The PDK used here is IHP SG13G2 with a modified .lib file: the timing, capacitance and power values were changed, while the .lef, .gds and wire RC files are unchanged. All results below are for the modified .lib, and differ from what the original PDK gives.

`config.mk`:
```
export PLATFORM = ihp-sg13g2
export DESIGN_NAME = gpu_rect_fill
export DESIGN_NICKNAME = d
export VERILOG_FILES = /design/src/rtl/gpu_pkg.sv /design/src/rtl/gpu_rect_fill.sv
export SDC_FILE = /design/constraint.sdc
export NUM_CORES = 1
export LEC_CHECK = 0
export BUFFER_PORTS_ARGS = -buffer_cell sg13g2_buf_2
export CORE_MARGIN = 20
export CORE_UTILIZATION = 23
export DETAILED_ROUTE_END_ITERATION = 10
export HOLD_SLACK_MARGIN = 0.05
export LIB_FILES = /design/modified/sg13g2_stdcell_typ_1p20V_25C.lib
export SYNTH_ARGS = -nofsm -noshare
export SYNTH_HDL_FRONTEND = slang
export SYNTH_SLANG_ARGS = --single-unit
export TNS_END_PERCENT = 5
```
`constraint.sdc`:
```
create_clock -name CLK -period 3.4 [get_ports CLK]
set_clock_uncertainty 0.15 [all_clocks]
set_input_delay 0.68 -clock CLK [delete_from_list [all_inputs] [get_ports CLK]]
set_output_delay 0.68 -clock CLK [all_outputs]
set_load 0.01 [all_outputs]
```
`src/rtl/gpu_pkg.sv`:
```
// gpu_pkg: definitions shared by the GPU 2D blocks.
//   - default framebuffer geometry and framebuffer address width
//   - register offsets of the rectangle-fill register file
//   - rectangle-fill FSM state encoding and register-file struct
//   - pix_index(): linear pixel index computed by shift-add
package gpu_pkg;

  localparam int unsigned FB_WIDTH_DEF  = 128;
  localparam int unsigned FB_HEIGHT_DEF = 96;
  localparam int unsigned FB_ADDR_W     = 14;

  localparam logic [2:0] REG_X     = 3'd0;
  localparam logic [2:0] REG_Y     = 3'd1;
  localparam logic [2:0] REG_W     = 3'd2;
  localparam logic [2:0] REG_H     = 3'd3;
  localparam logic [2:0] REG_COLOR = 3'd4;
  localparam logic [2:0] REG_CMD   = 3'd5;

  typedef enum logic [1:0] {
    ST_IDLE  = 2'd0,
    ST_SETUP = 2'd1,
    ST_FILL  = 2'd2
  } fill_state_t;

  typedef struct packed {
    logic [7:0] x;
    logic [7:0] y;
    logic [7:0] w;
    logic [7:0] h;
    logic [2:0] color;
  } rect_regs_t;

  // y*width+x with width a power of two: a shift and an add, no multiplier.
  function automatic logic [FB_ADDR_W-1:0] pix_index(input logic [7:0] x,
                                                     input logic [7:0] y,
                                                     input int unsigned log2w);
    return (FB_ADDR_W'(y) << log2w) + FB_ADDR_W'(x);
  endfunction

endpackage

```
`src/rtl/gpu_rect_fill.sv`:
```
// gpu_rect_fill: solid rectangle fill engine.
// A small register file (X, Y, W, H, COLOR, CMD) is written while idle; a
// CMD write with bit 0 set starts a fill. One SETUP cycle clips the
// rectangle to the framebuffer, then FILL streams one pixel write per
// accepted handshake in raster order (x innermost).
//
// Ports:
//   CLK        clock, rising edge
//   RESET      synchronous active-high reset
//   REG_WE     register write strobe
//   REG_ADDR   register select (0 X, 1 Y, 2 W, 3 H, 4 COLOR, 5 CMD)
//   REG_DATA   register write data
//   BUSY       fill in progress (start+1 until the DONE cycle)
//   DONE       one-cycle completion pulse
//   PIX_WE     pixel write request, held until PIX_READY
//   PIX_ADDR   linear pixel index y*FB_WIDTH+x
//   PIX_DATA   pixel colour {B,G,R}
//   PIX_READY  framebuffer accepts the pending write this cycle
module gpu_rect_fill
  import gpu_pkg::*;
#(
  parameter int unsigned FB_WIDTH  = FB_WIDTH_DEF,
  parameter int unsigned FB_HEIGHT = FB_HEIGHT_DEF
) (
  input  logic                 CLK,
  input  logic                 RESET,
  input  logic                 REG_WE,
  input  logic [2:0]           REG_ADDR,
  input  logic [7:0]           REG_DATA,
  output logic                 BUSY,
  output logic                 DONE,
  output logic                 PIX_WE,
  output logic [FB_ADDR_W-1:0] PIX_ADDR,
  output logic [2:0]           PIX_DATA,
  input  logic                 PIX_READY
);

  localparam int unsigned LOG2W = $clog2(FB_WIDTH);
  localparam logic [8:0]  FB_W9 = 9'(FB_WIDTH);
  localparam logic [8:0]  FB_H9 = 9'(FB_HEIGHT);

  fill_state_t          state_q;
  rect_regs_t           regs_q;
  logic [8:0]           xe_q, ye_q;   // exclusive clipped bounds
  logic [7:0]           x_q, y_q;     // current pixel
  logic                 busy_q, done_q, pix_we_q;
  logic [FB_ADDR_W-1:0] pix_addr_q;
  logic [2:0]           pix_data_q;

  logic [8:0] xsum_d, ysum_d, xe_d, ye_d, x_inc_d, y_inc_d;
  logic       empty_d, accept_d, last_x_d, last_y_d;

  always_comb begin
    // 9-bit sums so X+W cannot wrap before the clip.
    xsum_d   = {1'b0, regs_q.x} + {1'b0, regs_q.w};
    ysum_d   = {1'b0, regs_q.y} + {1'b0, regs_q.h};
    xe_d     = (xsum_d > FB_W9) ? FB_W9 : xsum_d;
    ye_d     = (ysum_d > FB_H9) ? FB_H9 : ysum_d;
    empty_d  = (regs_q.w == 8'd0) || (regs_q.h == 8'd0) ||
               ({1'b0, regs_q.x} >= FB_W9) || ({1'b0, regs_q.y} >= FB_H9);
    accept_d = pix_we_q && PIX_READY;
    x_inc_d  = {1'b0, x_q} + 9'd1;
    y_inc_d  = {1'b0, y_q} + 9'd1;
    last_x_d = (x_inc_d == xe_q);
    last_y_d = (y_inc_d == ye_q);
  end

  always_ff @(posedge CLK) begin
    if (RESET) begin
      state_q    <= ST_IDLE;
      regs_q     <= '0;
      xe_q       <= '0;
      ye_q       <= '0;
      x_q        <= '0;
      y_q        <= '0;
      busy_q     <= 1'b0;
      done_q     <= 1'b0;
      pix_we_q   <= 1'b0;
      pix_addr_q <= '0;
      pix_data_q <= '0;
    end else begin
      done_q <= 1'b0;
      case (state_q)
        ST_IDLE: begin
          if (REG_WE) begin
            case (REG_ADDR)
              REG_X:     regs_q.x     <= REG_DATA;
              REG_Y:     regs_q.y     <= REG_DATA;
              REG_W:     regs_q.w     <= REG_DATA;
              REG_H:     regs_q.h     <= REG_DATA;
              REG_COLOR: regs_q.color <= REG_DATA[2:0];
              REG_CMD: begin
                if (REG_DATA[0]) begin
                  state_q <= ST_SETUP;
                  busy_q  <= 1'b1;
                end
              end
              default: ;
            endcase
          end
        end
        ST_SETUP: begin
          xe_q <= xe_d;
          ye_q <= ye_d;
          x_q  <= regs_q.x;
          y_q  <= regs_q.y;
          if (empty_d) begin
            state_q <= ST_IDLE;
            busy_q  <= 1'b0;
            done_q  <= 1'b1;
          end else begin
            state_q    <= ST_FILL;
            pix_we_q   <= 1'b1;
            pix_addr_q <= pix_index(regs_q.x, regs_q.y, LOG2W);
            pix_data_q <= regs_q.color;
          end
        end
        ST_FILL: begin
          // Address/data only move on acceptance, so they stay stable
          // across any number of stall cycles.
          if (accept_d) begin
            if (!last_x_d) begin
              x_q        <= x_inc_d[7:0];
              pix_addr_q <= pix_addr_q + 1'b1;
            end else if (!last_y_d) begin
              x_q        <= regs_q.x;
              y_q        <= y_inc_d[7:0];
              pix_addr_q <= pix_index(regs_q.x, y_inc_d[7:0], LOG2W);
            end else begin
              state_q  <= ST_IDLE;
              pix_we_q <= 1'b0;
              busy_q   <= 1'b0;
              done_q   <= 1'b1;
            end
          end
        end
        default: begin
          state_q  <= ST_IDLE;
          pix_we_q <= 1'b0;
          busy_q   <= 1'b0;
        end
      endcase
    end
  end

  assign BUSY     = busy_q;
  assign DONE     = done_q;
  assign PIX_WE   = pix_we_q;
  assign PIX_ADDR = pix_addr_q;
  assign PIX_DATA = pix_data_q;

endmodule

```
`ihp-sg13g2_excerpts/config.mk`:
```
# Some lines of ihp-sg13g2/config.mk
# The design's config.mk overrides what is set with ?=.
export DONT_USE_CELLS += \
sg13g2_lgcp_1 \
sg13g2_sighold \
sg13g2_slgcp_1 \
sg13g2_dfrbp_2
export IO_PLACER_V ?= Metal2
export IO_PLACER_H ?= Metal3
export MIN_ROUTING_LAYER    ?= Metal2
export MAX_ROUTING_LAYER    ?= Metal5
```
`ihp-sg13g2_excerpts/tech.lef`:
```
# Some lines of ihp-sg13g2/lef/sg13g2_tech.lef
LAYER Metal2
  TYPE ROUTING ;
  DIRECTION VERTICAL ;
  PITCH 0.48 ;
  WIDTH 0.20 ;
END Metal2
LAYER Metal3
  TYPE ROUTING ;
  DIRECTION HORIZONTAL ;
  PITCH 0.42 ;
  WIDTH 0.20 ;
END Metal3
LAYER Metal4
  TYPE ROUTING ;
  DIRECTION VERTICAL ;
  PITCH 0.48 ;
  WIDTH 0.20 ;
END Metal4
LAYER Metal5
  TYPE ROUTING ;
  DIRECTION HORIZONTAL ;
  PITCH 0.42 ;
  WIDTH 0.20 ;
END Metal5
# Some lines of ihp-sg13g2/lef/sg13g2_stdcell.lef
SITE CoreSite
  CLASS CORE ;
  SIZE 0.48 BY 3.78 ;
END CoreSite
```
`ihp-sg13g2_excerpts/setRC.tcl`:
```
# Some lines of ihp-sg13g2/setRC.tcl
# kohm/um and pF/um, for estimates until the routed wires are extracted.
set_layer_rc -layer Metal2 -resistance 2.53519E-03 -capacitance 1.69121E-04
set_layer_rc -layer Metal3 -resistance 1.54329E-03 -capacitance 1.82832E-04
set_layer_rc -layer Metal4 -resistance 6.31424E-04 -capacitance 1.66454E-04
set_layer_rc -layer Metal5 -resistance 6.84051E-04 -capacitance 8.57431E-05
set_wire_rc -signal -resistance 2.07259E-03 -capacitance 1.73072E-04
set_wire_rc -clock -resistance 2.48603E-03 -capacitance 1.44812E-04
```
`ihp-sg13g2_excerpts/modified/cells.lib`:
```
/* modified .lib: these are not the original PDK's values */
/* An excerpt, not the whole library; the values are the modified ones that the flow read. Cells:
   for some kinds of gate, the type with the most total area after synthesis. It also covers part of
   the worst setup path after layout. Delay tables are given for some arcs of that path, cut to the
   rows and columns near its slews and loads. Further tables are examples, with their first few
   index points only. Everything else is left out. */
/* /design/modified/sg13g2_stdcell_typ_1p20V_25C.lib (modified) */
library (sg13g2_stdcell_typ_1p20V_25C) {
  delay_model : table_lookup;
  capacitive_load_unit (1,pf);
  leakage_power_unit : "1pW";
  time_unit : "1ns";
  voltage_unit : "1V";
  nom_voltage : 1.2;
  power_lut_template (POWER_7x7ds1) {
    variable_1 : input_transition_time;
    variable_2 : total_output_net_capacitance;
  }
  lu_table_template (TIMING_DELAY_7x7ds1) {
    variable_1 : input_net_transition;
    variable_2 : total_output_net_capacitance;
  }
  power_lut_template (passive_POWER_7x1ds1) {
    variable_1 : input_transition_time;
  }
  cell (sg13g2_a21oi_1) {
    area : 9.072;
    cell_leakage_power : 230.099;
    pin (Y) {
      direction : "output";
      function : "!((A1*A2)+B1)";
      max_capacitance : 0.3;
      timing () {
        related_pin : "A1";
        timing_sense : negative_unate;
        timing_type : combinational;
        cell_rise (TIMING_DELAY_7x7ds1) {
          index_1 ("0.0966, 0.174");
          index_2 ("0.001, 0.0234");
          values ( \
            "0.0770067, 0.223832", \
            "0.0919408, 0.252759" \
          );
        }
      }
      internal_power () {
        related_pin : "B1";
        rise_power (POWER_7x7ds1) {
          index_1 ("0.0186, 0.0966");
          index_2 ("0.001, 0.0234");
          values ( \
            "0.00368198, 0.00441662", \
            "0.00358439, 0.00400802" \
          );
        }
      }
    }
    pin (A1) {
      direction : "input";
      capacitance : 0.00322489;
      rise_capacitance : 0.00319493;
      fall_capacitance : 0.00325485;
    }
    pin (A2) {
      direction : "input";
      capacitance : 0.00326295;
      rise_capacitance : 0.00331253;
      fall_capacitance : 0.00321338;
    }
    pin (B1) {
      direction : "input";
      capacitance : 0.00307977;
      rise_capacitance : 0.00315522;
      fall_capacitance : 0.00300434;
    }
  }
  cell (sg13g2_and2_1) {
    area : 9.072;
    cell_leakage_power : 159.628;
    pin (X) {
      direction : "output";
      function : "(A*B)";
      max_capacitance : 0.3;
      timing () {
        related_pin : "B";
        timing_sense : positive_unate;
        timing_type : combinational;
        cell_rise (TIMING_DELAY_7x7ds1) {
          index_1 ("0.0186, 0.0966, 0.174");
          index_2 ("0.001, 0.0234, 0.039");
          values ( \
            "0.0850373, 0.167648, 0.219956", \
            "0.122138, 0.205697, 0.258072", \
            "0.147432, 0.232428, 0.284872" \
          );
        }
      }
    }
    pin (A) {
      direction : "input";
      capacitance : 0.00335618;
      rise_capacitance : 0.00335857;
      fall_capacitance : 0.00335378;
    }
    pin (B) {
      direction : "input";
      capacitance : 0.00334768;
      rise_capacitance : 0.00341814;
      fall_capacitance : 0.00327722;
    }
  }
  cell (sg13g2_buf_1) {
    area : 7.2576;
    cell_leakage_power : 193.055;
    pin (X) {
      direction : "output";
      function : "A";
      max_capacitance : 0.3;
    }
    pin (A) {
      direction : "input";
      capacitance : 0.00287451;
      rise_capacitance : 0.00291177;
      fall_capacitance : 0.00283724;
    }
  }
  cell (sg13g2_buf_2) {
    area : 9.072;
    pin (X) {
      direction : "output";
      function : "A";
      max_capacitance : 0.6;
      timing () {
        related_pin : "A";
        timing_sense : positive_unate;
        timing_type : combinational;
        cell_rise (TIMING_DELAY_7x7ds1) {
          index_1 ("0.0966, 0.174");
          index_2 ("0.001, 0.0468");
          values ( \
            "0.144938, 0.255321", \
            "0.182486, 0.295165" \
          );
        }
      }
    }
    pin (A) {
      direction : "input";
      capacitance : 0.00332646;
      rise_capacitance : 0.00338201;
      fall_capacitance : 0.00327091;
    }
  }
  cell (sg13g2_dfrbpq_1) {
    area : 48.9888;
    cell_leakage_power : 689.197;
    pin (Q) {
      direction : "output";
      function : "IQ";
      max_capacitance : 0.3;
      timing () {
        related_pin : "CLK";
        timing_sense : non_unate;
        timing_type : rising_edge;
        cell_rise (TIMING_DELAY_7x7ds1) {
          index_1 ("0.0186, 0.0966");
          index_2 ("0.001, 0.0234, 0.039");
          values ( \
            "0.206332, 0.292454, 0.349631", \
            "0.255926, 0.342807, 0.400137" \
          );
        }
      }
    }
    pin (CLK) {
      direction : "input";
      capacitance : 0.00332362;
      rise_capacitance : 0.00356322;
      fall_capacitance : 0.00304408;
      internal_power () {
        rise_power (passive_POWER_7x1ds1) {
          index_1 ("0.0186, 0.0966");
          values ( \
            "0.0154655, 0.0149247" \
          );
        }
      }
    }
    pin (D) {
      direction : "input";
      capacitance : 0.00170354;
      rise_capacitance : 0.00169144;
      fall_capacitance : 0.00171566;
    }
    pin (RESET_B) {
      direction : "input";
      capacitance : 0.00610399;
      rise_capacitance : 0.00611591;
      fall_capacitance : 0.00609406;
    }
    ff (IQ,IQN) {
      clear : "RESET_B'";
      clocked_on : "CLK";
      next_state : "D";
    }
  }
  cell (sg13g2_inv_1) {
    area : 5.4432;
    cell_leakage_power : 71.8236;
    pin (Y) {
      direction : "output";
      function : "!(A)";
      max_capacitance : 0.3;
      timing () {
        related_pin : "A";
        timing_sense : negative_unate;
        timing_type : combinational;
        cell_rise (TIMING_DELAY_7x7ds1) {
          index_1 ("0.0186, 0.0966, 0.174");
          index_2 ("0.001, 0.0234");
          values ( \
            "0.0213873, 0.0882928", \
            "0.0414267, 0.132474", \
            "0.0514377, 0.167471" \
          );
        }
      }
    }
    pin (A) {
      direction : "input";
      capacitance : 0.00275275;
      rise_capacitance : 0.00280243;
      fall_capacitance : 0.00270308;
    }
  }
  cell (sg13g2_mux2_1) {
    area : 18.144;
    cell_leakage_power : 551.799;
    pin (X) {
      direction : "output";
      function : "(!S*A0)+(S*A1)";
      max_capacitance : 0.3;
      timing () {
        related_pin : "A0";
        timing_sense : positive_unate;
        timing_type : combinational;
        cell_rise (TIMING_DELAY_7x7ds1) {
          index_1 ("0.0186, 0.0966, 0.174");
          index_2 ("0.001, 0.0234");
          values ( \
            "0.144638, 0.273928", \
            "0.209655, 0.339554", \
            "0.253899, 0.385433" \
          );
        }
      }
    }
    pin (A0) {
      direction : "input";
      capacitance : 0.00291958;
      rise_capacitance : 0.00296416;
      fall_capacitance : 0.00287498;
    }
    pin (A1) {
      direction : "input";
      capacitance : 0.00302884;
      rise_capacitance : 0.00307325;
      fall_capacitance : 0.00298444;
    }
    pin (S) {
      direction : "input";
      capacitance : 0.00530283;
      rise_capacitance : 0.00535142;
      fall_capacitance : 0.00525423;
    }
  }
  cell (sg13g2_nand2_1) {
    area : 7.2576;
    cell_leakage_power : 88.5577;
    pin (Y) {
      direction : "output";
      function : "!(A*B)";
      max_capacitance : 0.3;
      internal_power () {
        related_pin : "B";
        rise_power (POWER_7x7ds1) {
          index_1 ("0.0186, 0.0966");
          index_2 ("0.001, 0.0234, 0.039");
          values ( \
            "0.00318413, 0.00342496, 0.00338467", \
            "0.00293511, 0.00320275, 0.00321124" \
          );
        }
      }
    }
    pin (A) {
      direction : "input";
      capacitance : 0.00375171;
      rise_capacitance : 0.00380593;
      fall_capacitance : 0.00369749;
    }
    pin (B) {
      direction : "input";
      capacitance : 0.00387156;
      rise_capacitance : 0.00402484;
      fall_capacitance : 0.00371826;
    }
  }
  cell (sg13g2_nand3_1) {
    area : 9.072;
    pin (Y) {
      direction : "output";
      function : "!(A*B*C)";
      max_capacitance : 0.3;
      timing () {
        related_pin : "A";
        timing_sense : negative_unate;
        timing_type : combinational;
        cell_fall (TIMING_DELAY_7x7ds1) {
          index_1 ("0.0966, 0.174, 0.3294");
          index_2 ("0.001, 0.0234");
          values ( \
            "0.104825, 0.327792", \
            "0.129306, 0.381017", \
            "0.1633, 0.469923" \
          );
        }
      }
    }
    pin (A) {
      direction : "input";
      capacitance : 0.0037437;
      rise_capacitance : 0.00379046;
      fall_capacitance : 0.00369694;
    }
    pin (B) {
      direction : "input";
      capacitance : 0.00391234;
      rise_capacitance : 0.00404938;
      fall_capacitance : 0.00377529;
    }
    pin (C) {
      direction : "input";
      capacitance : 0.00387292;
      rise_capacitance : 0.00403033;
      fall_capacitance : 0.00371552;
    }
  }
  cell (sg13g2_nor2_1) {
    area : 7.2576;
    cell_leakage_power : 115.264;
    pin (Y) {
      direction : "output";
      function : "!(A+B)";
      max_capacitance : 0.3;
    }
    pin (A) {
      direction : "input";
      capacitance : 0.00319271;
      rise_capacitance : 0.00316279;
      fall_capacitance : 0.00322264;
    }
    pin (B) {
      direction : "input";
      capacitance : 0.00306501;
      rise_capacitance : 0.00314241;
      fall_capacitance : 0.00298761;
    }
  }
  cell (sg13g2_nor4_1) {
    area : 10.8864;
    pin (Y) {
      direction : "output";
      function : "!(A+B+C+D)";
      max_capacitance : 0.3;
      timing () {
        related_pin : "C";
        timing_sense : negative_unate;
        timing_type : combinational;
        cell_rise (TIMING_DELAY_7x7ds1) {
          index_1 ("0.0966, 0.174, 0.3294");
          index_2 ("0.001, 0.0234");
          values ( \
            "0.185996, 0.597292", \
            "0.211977, 0.634748", \
            "0.249792, 0.710292" \
          );
        }
      }
    }
    pin (A) {
      direction : "input";
      capacitance : 0.00313609;
      rise_capacitance : 0.00310002;
      fall_capacitance : 0.00317214;
    }
    pin (B) {
      direction : "input";
      capacitance : 0.00315315;
      rise_capacitance : 0.00314356;
      fall_capacitance : 0.00316273;
    }
    pin (C) {
      direction : "input";
      capacitance : 0.00312095;
      rise_capacitance : 0.00313548;
      fall_capacitance : 0.0031064;
    }
    pin (D) {
      direction : "input";
      capacitance : 0.00297422;
      rise_capacitance : 0.00307068;
      fall_capacitance : 0.00287777;
    }
  }
  cell (sg13g2_o21ai_1) {
    area : 9.072;
    cell_leakage_power : 272.276;
    pin (Y) {
      direction : "output";
      function : "!((A1+A2)*B1)";
      max_capacitance : 0.3;
      timing () {
        related_pin : "A1";
        timing_sense : negative_unate;
        timing_type : combinational;
        cell_fall (TIMING_DELAY_7x7ds1) {
          index_1 ("0.0186, 0.0966");
          index_2 ("0.001, 0.0234");
          values ( \
            "0.054221, 0.165419", \
            "0.0856583, 0.206569" \
          );
        }
      }
    }
    pin (A1) {
      direction : "input";
      capacitance : 0.00411329;
      rise_capacitance : 0.0042263;
      fall_capacitance : 0.00400028;
    }
    pin (A2) {
      direction : "input";
      capacitance : 0.00407553;
      rise_capacitance : 0.0043036;
      fall_capacitance : 0.00384747;
    }
    pin (B1) {
      direction : "input";
      capacitance : 0.00391575;
      rise_capacitance : 0.00402554;
      fall_capacitance : 0.00380596;
    }
  }
  cell (sg13g2_or2_1) {
    area : 9.072;
    cell_leakage_power : 236.684;
    pin (X) {
      direction : "output";
      function : "(A+B)";
      max_capacitance : 0.3;
    }
    pin (A) {
      direction : "input";
      capacitance : 0.00313531;
      rise_capacitance : 0.00312331;
      fall_capacitance : 0.0031473;
    }
    pin (B) {
      direction : "input";
      capacitance : 0.00291734;
      rise_capacitance : 0.00298318;
      fall_capacitance : 0.00285149;
    }
  }
  cell (sg13g2_or3_1) {
    area : 12.7008;
    pin (X) {
      direction : "output";
      function : "(A+B+C)";
      max_capacitance : 0.3;
      timing () {
        related_pin : "C";
        timing_sense : positive_unate;
        timing_type : combinational;
        cell_rise (TIMING_DELAY_7x7ds1) {
          index_1 ("0.0966, 0.174, 0.3294");
          index_2 ("0.001, 0.0234, 0.039");
          values ( \
            "0.174177, 0.300176, 0.381845", \
            "0.21699, 0.345215, 0.427324", \
            "0.277264, 0.412075, 0.493026" \
          );
        }
      }
    }
    pin (A) {
      direction : "input";
      capacitance : 0.00329467;
      rise_capacitance : 0.00330811;
      fall_capacitance : 0.00328125;
    }
    pin (B) {
      direction : "input";
      capacitance : 0.00321009;
      rise_capacitance : 0.00325676;
      fall_capacitance : 0.00316342;
    }
    pin (C) {
      direction : "input";
      capacitance : 0.00305191;
      rise_capacitance : 0.00317423;
      fall_capacitance : 0.00292961;
    }
  }
  cell (sg13g2_tiehi) {
    area : 7.2576;
    cell_leakage_power : 118.455;
    pin (L_HI) {
      direction : "output";
      function : "1";
    }
  }
  cell (sg13g2_xnor2_1) {
    area : 14.5152;
    cell_leakage_power : 405.115;
    pin (Y) {
      direction : "output";
      function : "!(A^B)";
      max_capacitance : 0.3;
      timing () {
        related_pin : "A";
        timing_sense : non_unate;
        timing_type : combinational;
        cell_rise (TIMING_DELAY_7x7ds1) {
          index_1 ("0.0186, 0.0966");
          index_2 ("0.001, 0.0234");
          values ( \
            "0.0603797, 0.206921", \
            "0.090951, 0.242627" \
          );
        }
      }
    }
    pin (A) {
      direction : "input";
      capacitance : 0.00528448;
      rise_capacitance : 0.00531568;
      fall_capacitance : 0.00525328;
    }
    pin (B) {
      direction : "input";
      capacitance : 0.00478301;
      rise_capacitance : 0.00480303;
      fall_capacitance : 0.00476299;
    }
  }
}
```
The following results are with the modified .lib, not the original.
# [After elaboration in Yosys (flattened, before gate mapping)]
# Index checks and enable logic that the tools add are counted.
[op_classes] eq_ne=19 n_reduce_logical=21 magnitude_cmp=4 n_addsub=7 mux=38 bitwise=2
[ops] op="14-bit 2-to-1 mux" count=4
[ops] op="8-bit 2-to-1 mux" count=6
[ops] op="8-bit one-hot mux with 2 select lines" count=2
[ops] op="14-bit by 8-bit adder with 14-bit output" count=2
[ops] op="14-bit one-hot mux with 2 select lines" count=1
[ops] op="8-bit by 1-bit adder with 9-bit output (second input constant)" count=2
[ops] op="8-bit by 8-bit adder with 9-bit output" count=2
[ops] op="9-bit equality test" count=2
[ops] op="9-bit 2-to-1 mux" count=2
[ops] op="2-bit inequality test (second input constant)" count=9
[ops] op="3-bit AND reduction" count=6
[ops] op="8-bit logical NOT" count=2
[ops] op="14-bit by 1-bit adder with 14-bit output (second input constant)" count=1
[ops] op="2-bit 2-to-1 mux" count=7
[ops] op="1-bit 2-to-1 mux" count=12
[ops] op="9-bit by 7-bit > comparator with 1-bit output (second input constant)" count=1
[ops] op="9-bit by 8-bit > comparator with 1-bit output (second input constant)" count=1
[ops] op="8-bit by 7-bit greater-or-equal comparator with 1-bit output (second input constant)" count=1
[ops] op="8-bit greater-or-equal comparator (second input constant)" count=1
[ops] op="4-bit AND reduction" count=2
[ops] op="7-bit AND reduction" count=1
[ops] op="3-bit by 2-bit equality test with 1-bit output (second input constant)" count=2
[ops] op="3-bit equality test (second input constant)" count=2
[ops] op="1-bit one-hot mux with 3 select lines" count=2
[ops] op="other kinds (15)" count=18
[totals] register_bits=91

# [Logic depth before layout (Yosys ltp)]
[logic_depth] word_depth=6 ltp_mapped=14 ltp_nobuf=8

# [Least setup slack after synthesis]
# Ideal clock, no wire load.
[synth_path] path_kind="reg2reg" from="register x_q[0]" to="register pix_addr_q[10] (netlist: PIX_ADDR[10])" required_time_ps=3062 stages_incl_launch_ff=11 n_path_buf=2 arrival_time_ps=2749 synth_period_minus_slack_ps=3087 path_slack_ps=313 path_cell_list="dfrbpq_1 buf_16 nand3_1 buf_4 or2_1 a221oi_1 nand4_1 nor2_2 mux2_1 mux2_1 a221oi_1"
[synth_between] elab_chain_len=5 elab_cells_between_ends=7 classes_between="add/sub (1); eq/ne (2); mux (3); reduce/logical (1)"
[synth_rtl] item="from (decl)" line="gpu_rect_fill.sv:45" source="logic [7:0] x_q, y_q;"
[synth_rtl] item="from (signal assigned)" line="gpu_rect_fill.sv:105" source="x_q <= regs_q.x;"
[synth_rtl] item="from (signal assigned)" line="gpu_rect_fill.sv:123" source="x_q <= x_inc_d[7:0];"
[synth_rtl] item="from (signal assigned)" line="gpu_rect_fill.sv:126" source="x_q <= regs_q.x;"
[synth_rtl] item="8-bit by 1-bit adder with 9-bit output (*)" line="gpu_rect_fill.sv:62" source="x_inc_d = {1'b0, x_q} + 9'd1;"
[synth_rtl] item="9-bit equality test (*)" line="gpu_rect_fill.sv:64" source="last_x_d = (x_inc_d == xe_q);"
[synth_rtl] item="14-bit 2-to-1 mux" line="gpu_rect_fill.sv:122" source="if (!last_x_d) begin"
[synth_rtl] item="14-bit 2-to-1 mux" line="gpu_rect_fill.sv:121" source="if (accept_d) begin"
[synth_rtl] item="14-bit one-hot mux with 2 select lines" line="gpu_rect_fill.sv:83" source="case (state_q)"
[synth_rtl] item="to (signal assigned)" line="gpu_rect_fill.sv:114" source="pix_addr_q <= pix_index(regs_q.x, regs_q.y, LOG2W);"
[synth_rtl] item="to (signal assigned)" line="gpu_rect_fill.sv:124" source="pix_addr_q <= pix_addr_q + 1'b1;"
[synth_rtl] item="to (signal assigned)" line="gpu_rect_fill.sv:128" source="pix_addr_q <= pix_index(regs_q.x, y_inc_d[7:0], LOG2W);"
[synth_rtl] item="to (decl)" line="gpu_rect_fill.sv:47" source="logic [FB_ADDR_W-1:0] pix_addr_q;"
# Mark *: on every way between the ends. The rest lies on a longest branch, timed or not. The select of a mux whose other input is x is not followed.
# A chain may end at the register's enable or synchronous reset.

# [Worst setup path after layout]
[layout_path] from="register x_q[1]" to="register x_q[1]"
[layout_between] elab_chain_len=5 elab_cells_between_ends=7 classes_between="add/sub (1); eq/ne (2); mux (3); reduce/logical (1)"
[layout_rtl] item="8-bit by 1-bit adder with 9-bit output (*)" line="gpu_rect_fill.sv:62"
[layout_rtl] item="9-bit equality test" line="gpu_rect_fill.sv:64"
[layout_rtl] item="8-bit 2-to-1 mux" line="gpu_rect_fill.sv:122"
[layout_rtl] item="8-bit 2-to-1 mux" line="gpu_rect_fill.sv:121"
[layout_rtl] item="8-bit one-hot mux with 2 select lines" line="gpu_rect_fill.sv:83"
# Marked as above.

# [Cells and area after synthesis, for the excerpt's cell types]
[synth_cells_by_type] cell="dfrbpq_1" count=88 total_area_um2=4311.0
[synth_cells_by_type] cell="nand2_1" count=136 total_area_um2=987.0
[synth_cells_by_type] cell="a21oi_1" count=89 total_area_um2=807.4
[synth_cells_by_type] cell="o21ai_1" count=78 total_area_um2=707.6
[synth_cells_by_type] cell="nor2_1" count=65 total_area_um2=471.7
[synth_cells_by_type] cell="xnor2_1" count=32 total_area_um2=464.5
[synth_cells_by_type] cell="buf_1" count=59 total_area_um2=428.2
[synth_cells_by_type] cell="and2_1" count=33 total_area_um2=299.4
[synth_cells_by_type] cell="nand3_1" count=26 total_area_um2=235.9
[synth_cells_by_type] cell="mux2_1" count=11 total_area_um2=199.6
[synth_cells_by_type] cell="inv_1" count=30 total_area_um2=163.3
[synth_cells_by_type] cell="nor4_1" count=14 total_area_um2=152.4
[synth_cells_by_type] cell="buf_2" count=15 total_area_um2=136.1
[synth_cells_by_type] cell="or2_1" count=15 total_area_um2=136.1
[synth_cells_by_type] cell="or3_1" count=4 total_area_um2=50.8
[synth_cells_by_type] cell="tiehi" count=1 total_area_um2=7.3
[synth_cells_by_type] cell="other types (16)" count=190 total_area_um2=2263.7
[synth_cells_by_type] cell="total" count=886 total_area_um2=11822.0

# [Cell delays on the worst setup path of the routed design]
# With extracted wires. A load is pins plus wire; the timer also models wire resistance, so a delay can differ from the table's value at that load.
[layout_path_start] path_kind="reg2reg" launch_clk_at_ns=0.5587
[layout_arcs] cell="dfrbpq_1" pins="CLK -> Q" edges="rise -> rise" wire_delay_in_ns=0.0000 input_slew_ns=0.0579 fanout=8 load_cap_pF=0.0382 arc_delay_ns=0.3718
[layout_arcs] cell="nand3_1" pins="A -> Y" edges="rise -> fall" wire_delay_in_ns=0.0001 input_slew_ns=0.2110 fanout=5 load_cap_pF=0.0200 arc_delay_ns=0.3620
[layout_arcs] cell="nor4_1" pins="C -> Y" edges="fall -> rise" wire_delay_in_ns=0.0001 input_slew_ns=0.3143 fanout=1 load_cap_pF=0.0048 arc_delay_ns=0.3236
[layout_arcs] cell="or3_1" pins="C -> X" edges="rise -> rise" wire_delay_in_ns=0.0001 input_slew_ns=0.2615 fanout=3 load_cap_pF=0.0128 arc_delay_ns=0.3206
[layout_arcs] cell="nand4_1" pins="C -> Y" edges="rise -> fall" wire_delay_in_ns=0.0001 input_slew_ns=0.1235 fanout=1 load_cap_pF=0.0039 arc_delay_ns=0.2040
[layout_arcs] cell="buf_2" pins="A -> X" edges="fall -> fall" wire_delay_in_ns=0.0000 input_slew_ns=0.1737 fanout=3 load_cap_pF=0.0197 arc_delay_ns=0.2285
[layout_arcs] cell="o21ai_1" pins="A2 -> Y" edges="fall -> rise" wire_delay_in_ns=0.0004 input_slew_ns=0.0718 fanout=2 load_cap_pF=0.0080 arc_delay_ns=0.1509
[layout_arcs] cell="buf_2" pins="A -> X" edges="rise -> rise" wire_delay_in_ns=0.0000 input_slew_ns=0.1613 fanout=7 load_cap_pF=0.0299 arc_delay_ns=0.2468
[layout_arcs] cell="buf_2" pins="A -> X" edges="rise -> rise" wire_delay_in_ns=0.0006 input_slew_ns=0.1134 fanout=7 load_cap_pF=0.0331 arc_delay_ns=0.2305
[layout_arcs] cell="and2_1" pins="B -> X" edges="rise -> rise" wire_delay_in_ns=0.0003 input_slew_ns=0.1209 fanout=2 load_cap_pF=0.0151 arc_delay_ns=0.1830
[layout_arcs] cell="o21ai_1" pins="A1 -> Y" edges="rise -> fall" wire_delay_in_ns=0.0001 input_slew_ns=0.0923 fanout=1 load_cap_pF=0.0051 arc_delay_ns=0.1059
[layout_arcs] cell="a21oi_1" pins="A1 -> Y" edges="fall -> rise" wire_delay_in_ns=0.0000 input_slew_ns=0.1361 fanout=1 load_cap_pF=0.0044 arc_delay_ns=0.1082
[layout_capture] arrival_time_ns=3.3963 required_time_ns=3.6342 path_slack_ns=0.2379

The following results are with the modified .lib, not the original.
==> impl_metrics.py <==
metrics = {
    "outcome": {
        "status": "complete, but fails checks",
        "violations": "max-fanout violations",
    },
    "timing": {
        "drv_fanout": 1,
        "max_freq_mhz": 316,
        "fin_ws_ns": 0.238,
        "worst_slew_pin_slew_ns": 0.712,
        "slew_violations": 0,
        "rsz0062_at_grt": "no",
        "finalCriticalPeriod_ns": 3.16,
        "hold_viol": 0,
        "setup_viol": 0,
        "setup_tns_ns": 0,
        "finalCritPeriodShare_pct": 93.0,
        "slew-limit-headroom_pct": 71.6,
    },
    "cts": {
        "cts-root-buf": "buf_8",
        "clk_path_buf_depth": 2,
        "worstSkewPairLatency_ns": 0.56,
        "cts_made_buffers": 17,
        "htree_levels": 4,
        "clkSinkCount": 88,
        "clkTransAtPathRegs_ns": 0.06,
        "cts_tree": "done",
        "hold_buffers": 0,
    },
    "die": {
        "die_x_microns": 267,
        "placement_rows": 59,
        "io_pins": 35,
        "initial_core_util_pct": 23.4,
        "die_area_sq_um": 71100,
        "core_sq_um": 50500,
        "die_h_microns": 267,
        "nWellTaps": 0,
    },
    "routing": {
        "via_per_inst": 6.13,
        "vias": 6230,
        "postRouteAntennaNets": 0,
        "drc": 0,
        "drtIter0Drc": 306,
        "wl_metal2_microns": 11900,
        "dr_wl_metal3_microns": 12300,
        "postRouteWirelength_microns": 24700,
        "drtPass1Iterations": 4,
        "dr_wl_metal4_microns": 599,
        "wl_per_cell_microns": 24.4,
    },
    "logic_synthesis": {
        "synth_cell_types": 32,
        "syn_avg_cell_area_sq_um": 13.3,
        "synth.top_cells.by_area": "dfrbpq_1 (36%), nand2_1 (8.3%), a21oi_1 (6.8%), o21ai_1 (6.0%), nor2_1 (4.0%)",
        "synth_comb_area_leader": "simple AND/OR/NAND/NOR gates",
        "synth_top_area_share_pct": 36.5,
        "synth_xor_xnor_area_share_pct": 5.16,
        "ys_ff_latch": 88,
        "netlist_area_sq_um": 11800,
        "yosysTopAreaCell": "dfrbpq_1",
        "synth_mux_area_share_pct": 1.69,
        "synth-simple-area-share_pct": 29.6,
        "synth_common_cells": "nand2_1 (136), a21oi_1 (89), dfrbpq_1 (88)",
        "yosysSeqAreaShare_pct": 36.5,
        "synth-compound-area-share_pct": 19.0,
        "synthFlopType": "dfrbpq_1",
        "ys_warn_count": 1,
        "yosys.cell_count.top_type": "nand2_1",
        "synth_cells": 886,
    },
    "critical_path": {
        "worstPathArrival_ns": 3.40,
        "worstPathRequired_ns": 3.63,
        "crit_start": "x_q[1]$_SDFFE_PP0P_",
        "startpoint_type": "flip-flop",
        "cp_max_fo": 8,
        "crit_end": "x_q[1]$_SDFFE_PP0P_",
        "critical_path.reg2reg.startpoint": "x_q[1]$_SDFFE_PP0P_",
        "cp-end-kind": "flip-flop",
        "reg2reg_depth": 11,
        "reg2reg_slack_ns": 0.24,
        "rr_endpoint": "x_q[1]$_SDFFE_PP0P_",
        "critPathKind": "flip-flop to flip-flop",
    },
    "final_layout": {
        "area_growth_pct": 12.6,
        "fin_util_pct": 26.3,
        "fin_nets": 1025,
        "antenna_cells": 0,
        "final_cell_area_sq_um": 13300,
        "drive_gt1_share_pct": 6.59,
    },
    "power": {
        "p_comb_share_pct": 3.8,
        "leakage_uw": 4.74,
        "clkPwrFrac_pct": 39.1,
        "seq_power_share_pct": 57.1,
        "powerDensity_nw_per_um2": 260,
        "vdd_drop_max_mv": 5.83,
        "p_switching_uw": 486,
        "p_sw_share_pct": 14.0,
        "p_int_uw": 2970,
    },
    "global_route": {
        "grt_pass1_wl_microns": 39300,
        "grt_antenna_before_repair": 0,
        "grt_remaining_overflow": 0,
        "track_usage_pct": 4.59,
        "grt_pass1_vias": 6300,
        "grt_max_degree": 17,
    },
    "place": {
        "dp_hpwl_microns": 19600,
        "placed_cell_area_sq_um": 12500,
        "io_buffers": 34,
        "gp_congestion": 0.502,
        "dp_slack_ns": 0.169,
    },
    "job": {
        "maxCapViolations": 0,
    },
    "min_path": {
        "hp-class": "flip-flop to flip-flop",
    },
}
-- stage by stage --
step / total power, uW / hold slack [ns] / std cells
6_report: 3460 / 0.268 / 1016
3_3_place_gp: 2140 / 0.245 / 990
3_5_place_dp: 2140 / 0.253 / 990
2_1_floorplan: 2110 / 0.226 / 973
4_1_cts: 3480 / 0.268 / 1015
5_1_grt: 3540 / 0.264 / 1016
-- how the worst min path moves through the flow --
| stage | start | end | slack [ns] | cells after the start |
|---|---|---|---|---|
| after floorplan | regs_q[0]$_SDFFE_PP0P_ | PIX_DATA[0]$_SDFFE_PP0P_ | 0.23 | 2 |
| after global placement | xe_q[4]$_SDFFE_PP0P_ | xe_q[4]$_SDFFE_PP0P_ | 0.24 | 2 |
| after detailed placement | regs_q[1]$_SDFFE_PP0P_ | PIX_DATA[1]$_SDFFE_PP0P_ | 0.25 | 2 |
| after CTS | REG_DATA[5] | regs_q[16]$_SDFFE_PP0P_ | 0.27 | 3 |
| after global routing | REG_DATA[6] | regs_q[33]$_SDFFE_PP0P_ | 0.26 | 3 |
| final | xe_q[2]$_SDFFE_PP0P_ | xe_q[2]$_SDFFE_PP0P_ | 0.27 | 2 |
-- metal layers --
metal	vias to the layer above	track usage (%)	part of all wire (%)
Metal2	2837	10.4	48
Metal3	113	8.13	50
Metal1	3280	-	-
Metal5	-	0	0
Metal4	0	0.0361	2.4
-- flip-flops by register name, indices dropped and copies added (netlist names) --
name and count:
y_q 8, ye_q 7, DONE 1, PIX_DATA 3, state_q 2, regs_q 35, PIX_WE 1, x_q 8
PIX_ADDR 14, xe_q 8, BUSY 1
-- area by class of cell --
class	count	area, sq um
fill	3546	37200
timing repair buffer	102	813
tie	88	639
clock buffer	25	822
multi-input combinational	683	6560
sequential	88	4310
inverter	30	163
-- power groups by stage --
| stage | sequential (uW) | combinational, uW | clock, uW |
|---|---|---|---|
| 2_1_floorplan | 2000 | 103 | 0 |
| 3_3_place_gp | 2010 | 128 | 0 |
| 3_5_place_dp | 2010 | 129 | 0 |
| 4_1_cts | 1980 | 130 | 1370 |
| 5_1_grt | 1980 | 146 | 1410 |
| 6_report | 1980 | 132 | 1350 |
-- worst max-delay path, cell delays in order (launching register included) --
cell	delay, ns
dfrbpq_1	0.37
nand3_1	0.36
nor4_1	0.32
or3_1	0.32
nand4_1	0.20
buf_2	0.23
o21ai_1	0.15
buf_2	0.25
buf_2	0.23
and2_1	0.18
o21ai_1	0.11
a21oi_1	0.11
-- what timing repair did --
item,4_1_cts,5_1_grt
setup endpoints to repair,0,19
resized for setup,0,2
setup buffers,0,1
-- cell usage in the layout (no fill, tap or decap) --
cell,Yosys,final
nand2_1,136,136
a21oi_1,89,89
dfrbpq_1,88,88
tiehi,1,88
o21ai_1,78,78
nor2_1,65,65
buf_1,59,62
buf_2,15,48
and2_1,33,33
xnor2_1,32,32
inv_1,30,30
nor3_1,30,29
nand3_1,26,26
nor2b_1,25,25
a221oi_1,22,22
nand4_1,20,20
a21o_1,18,18
a22oi_1,17,17
buf_16,1,16
or2_1,15,15
nand2b_1,14,14
nor4_1,14,14
mux2_1,11,11
xor2_1,10,10
and3_1,8,8
and4_1,7,7
nand3b_1,5,5
or3_1,4,4
or4_1,3,3
nor3_2,0,1
nor2_2,1,1
buf_8,5,1
-- cell families (layout without fill, tap and decap cells) --
| group | count (synthesis) | in the layout |
|---|---|---|
| DFF | 88 | 88 |
| AOI/OAI and AO/OA | 224 | 224 |
| muxes | 11 | 11 |
| and+or+nand+nor | 406 | 406 |
| other | 1 | 88 |
| buffers and inverters | 114 | 157 |
| xor gates and xnor gates | 42 | 42 |
Note: power is estimated with default switching activity, not from simulation.
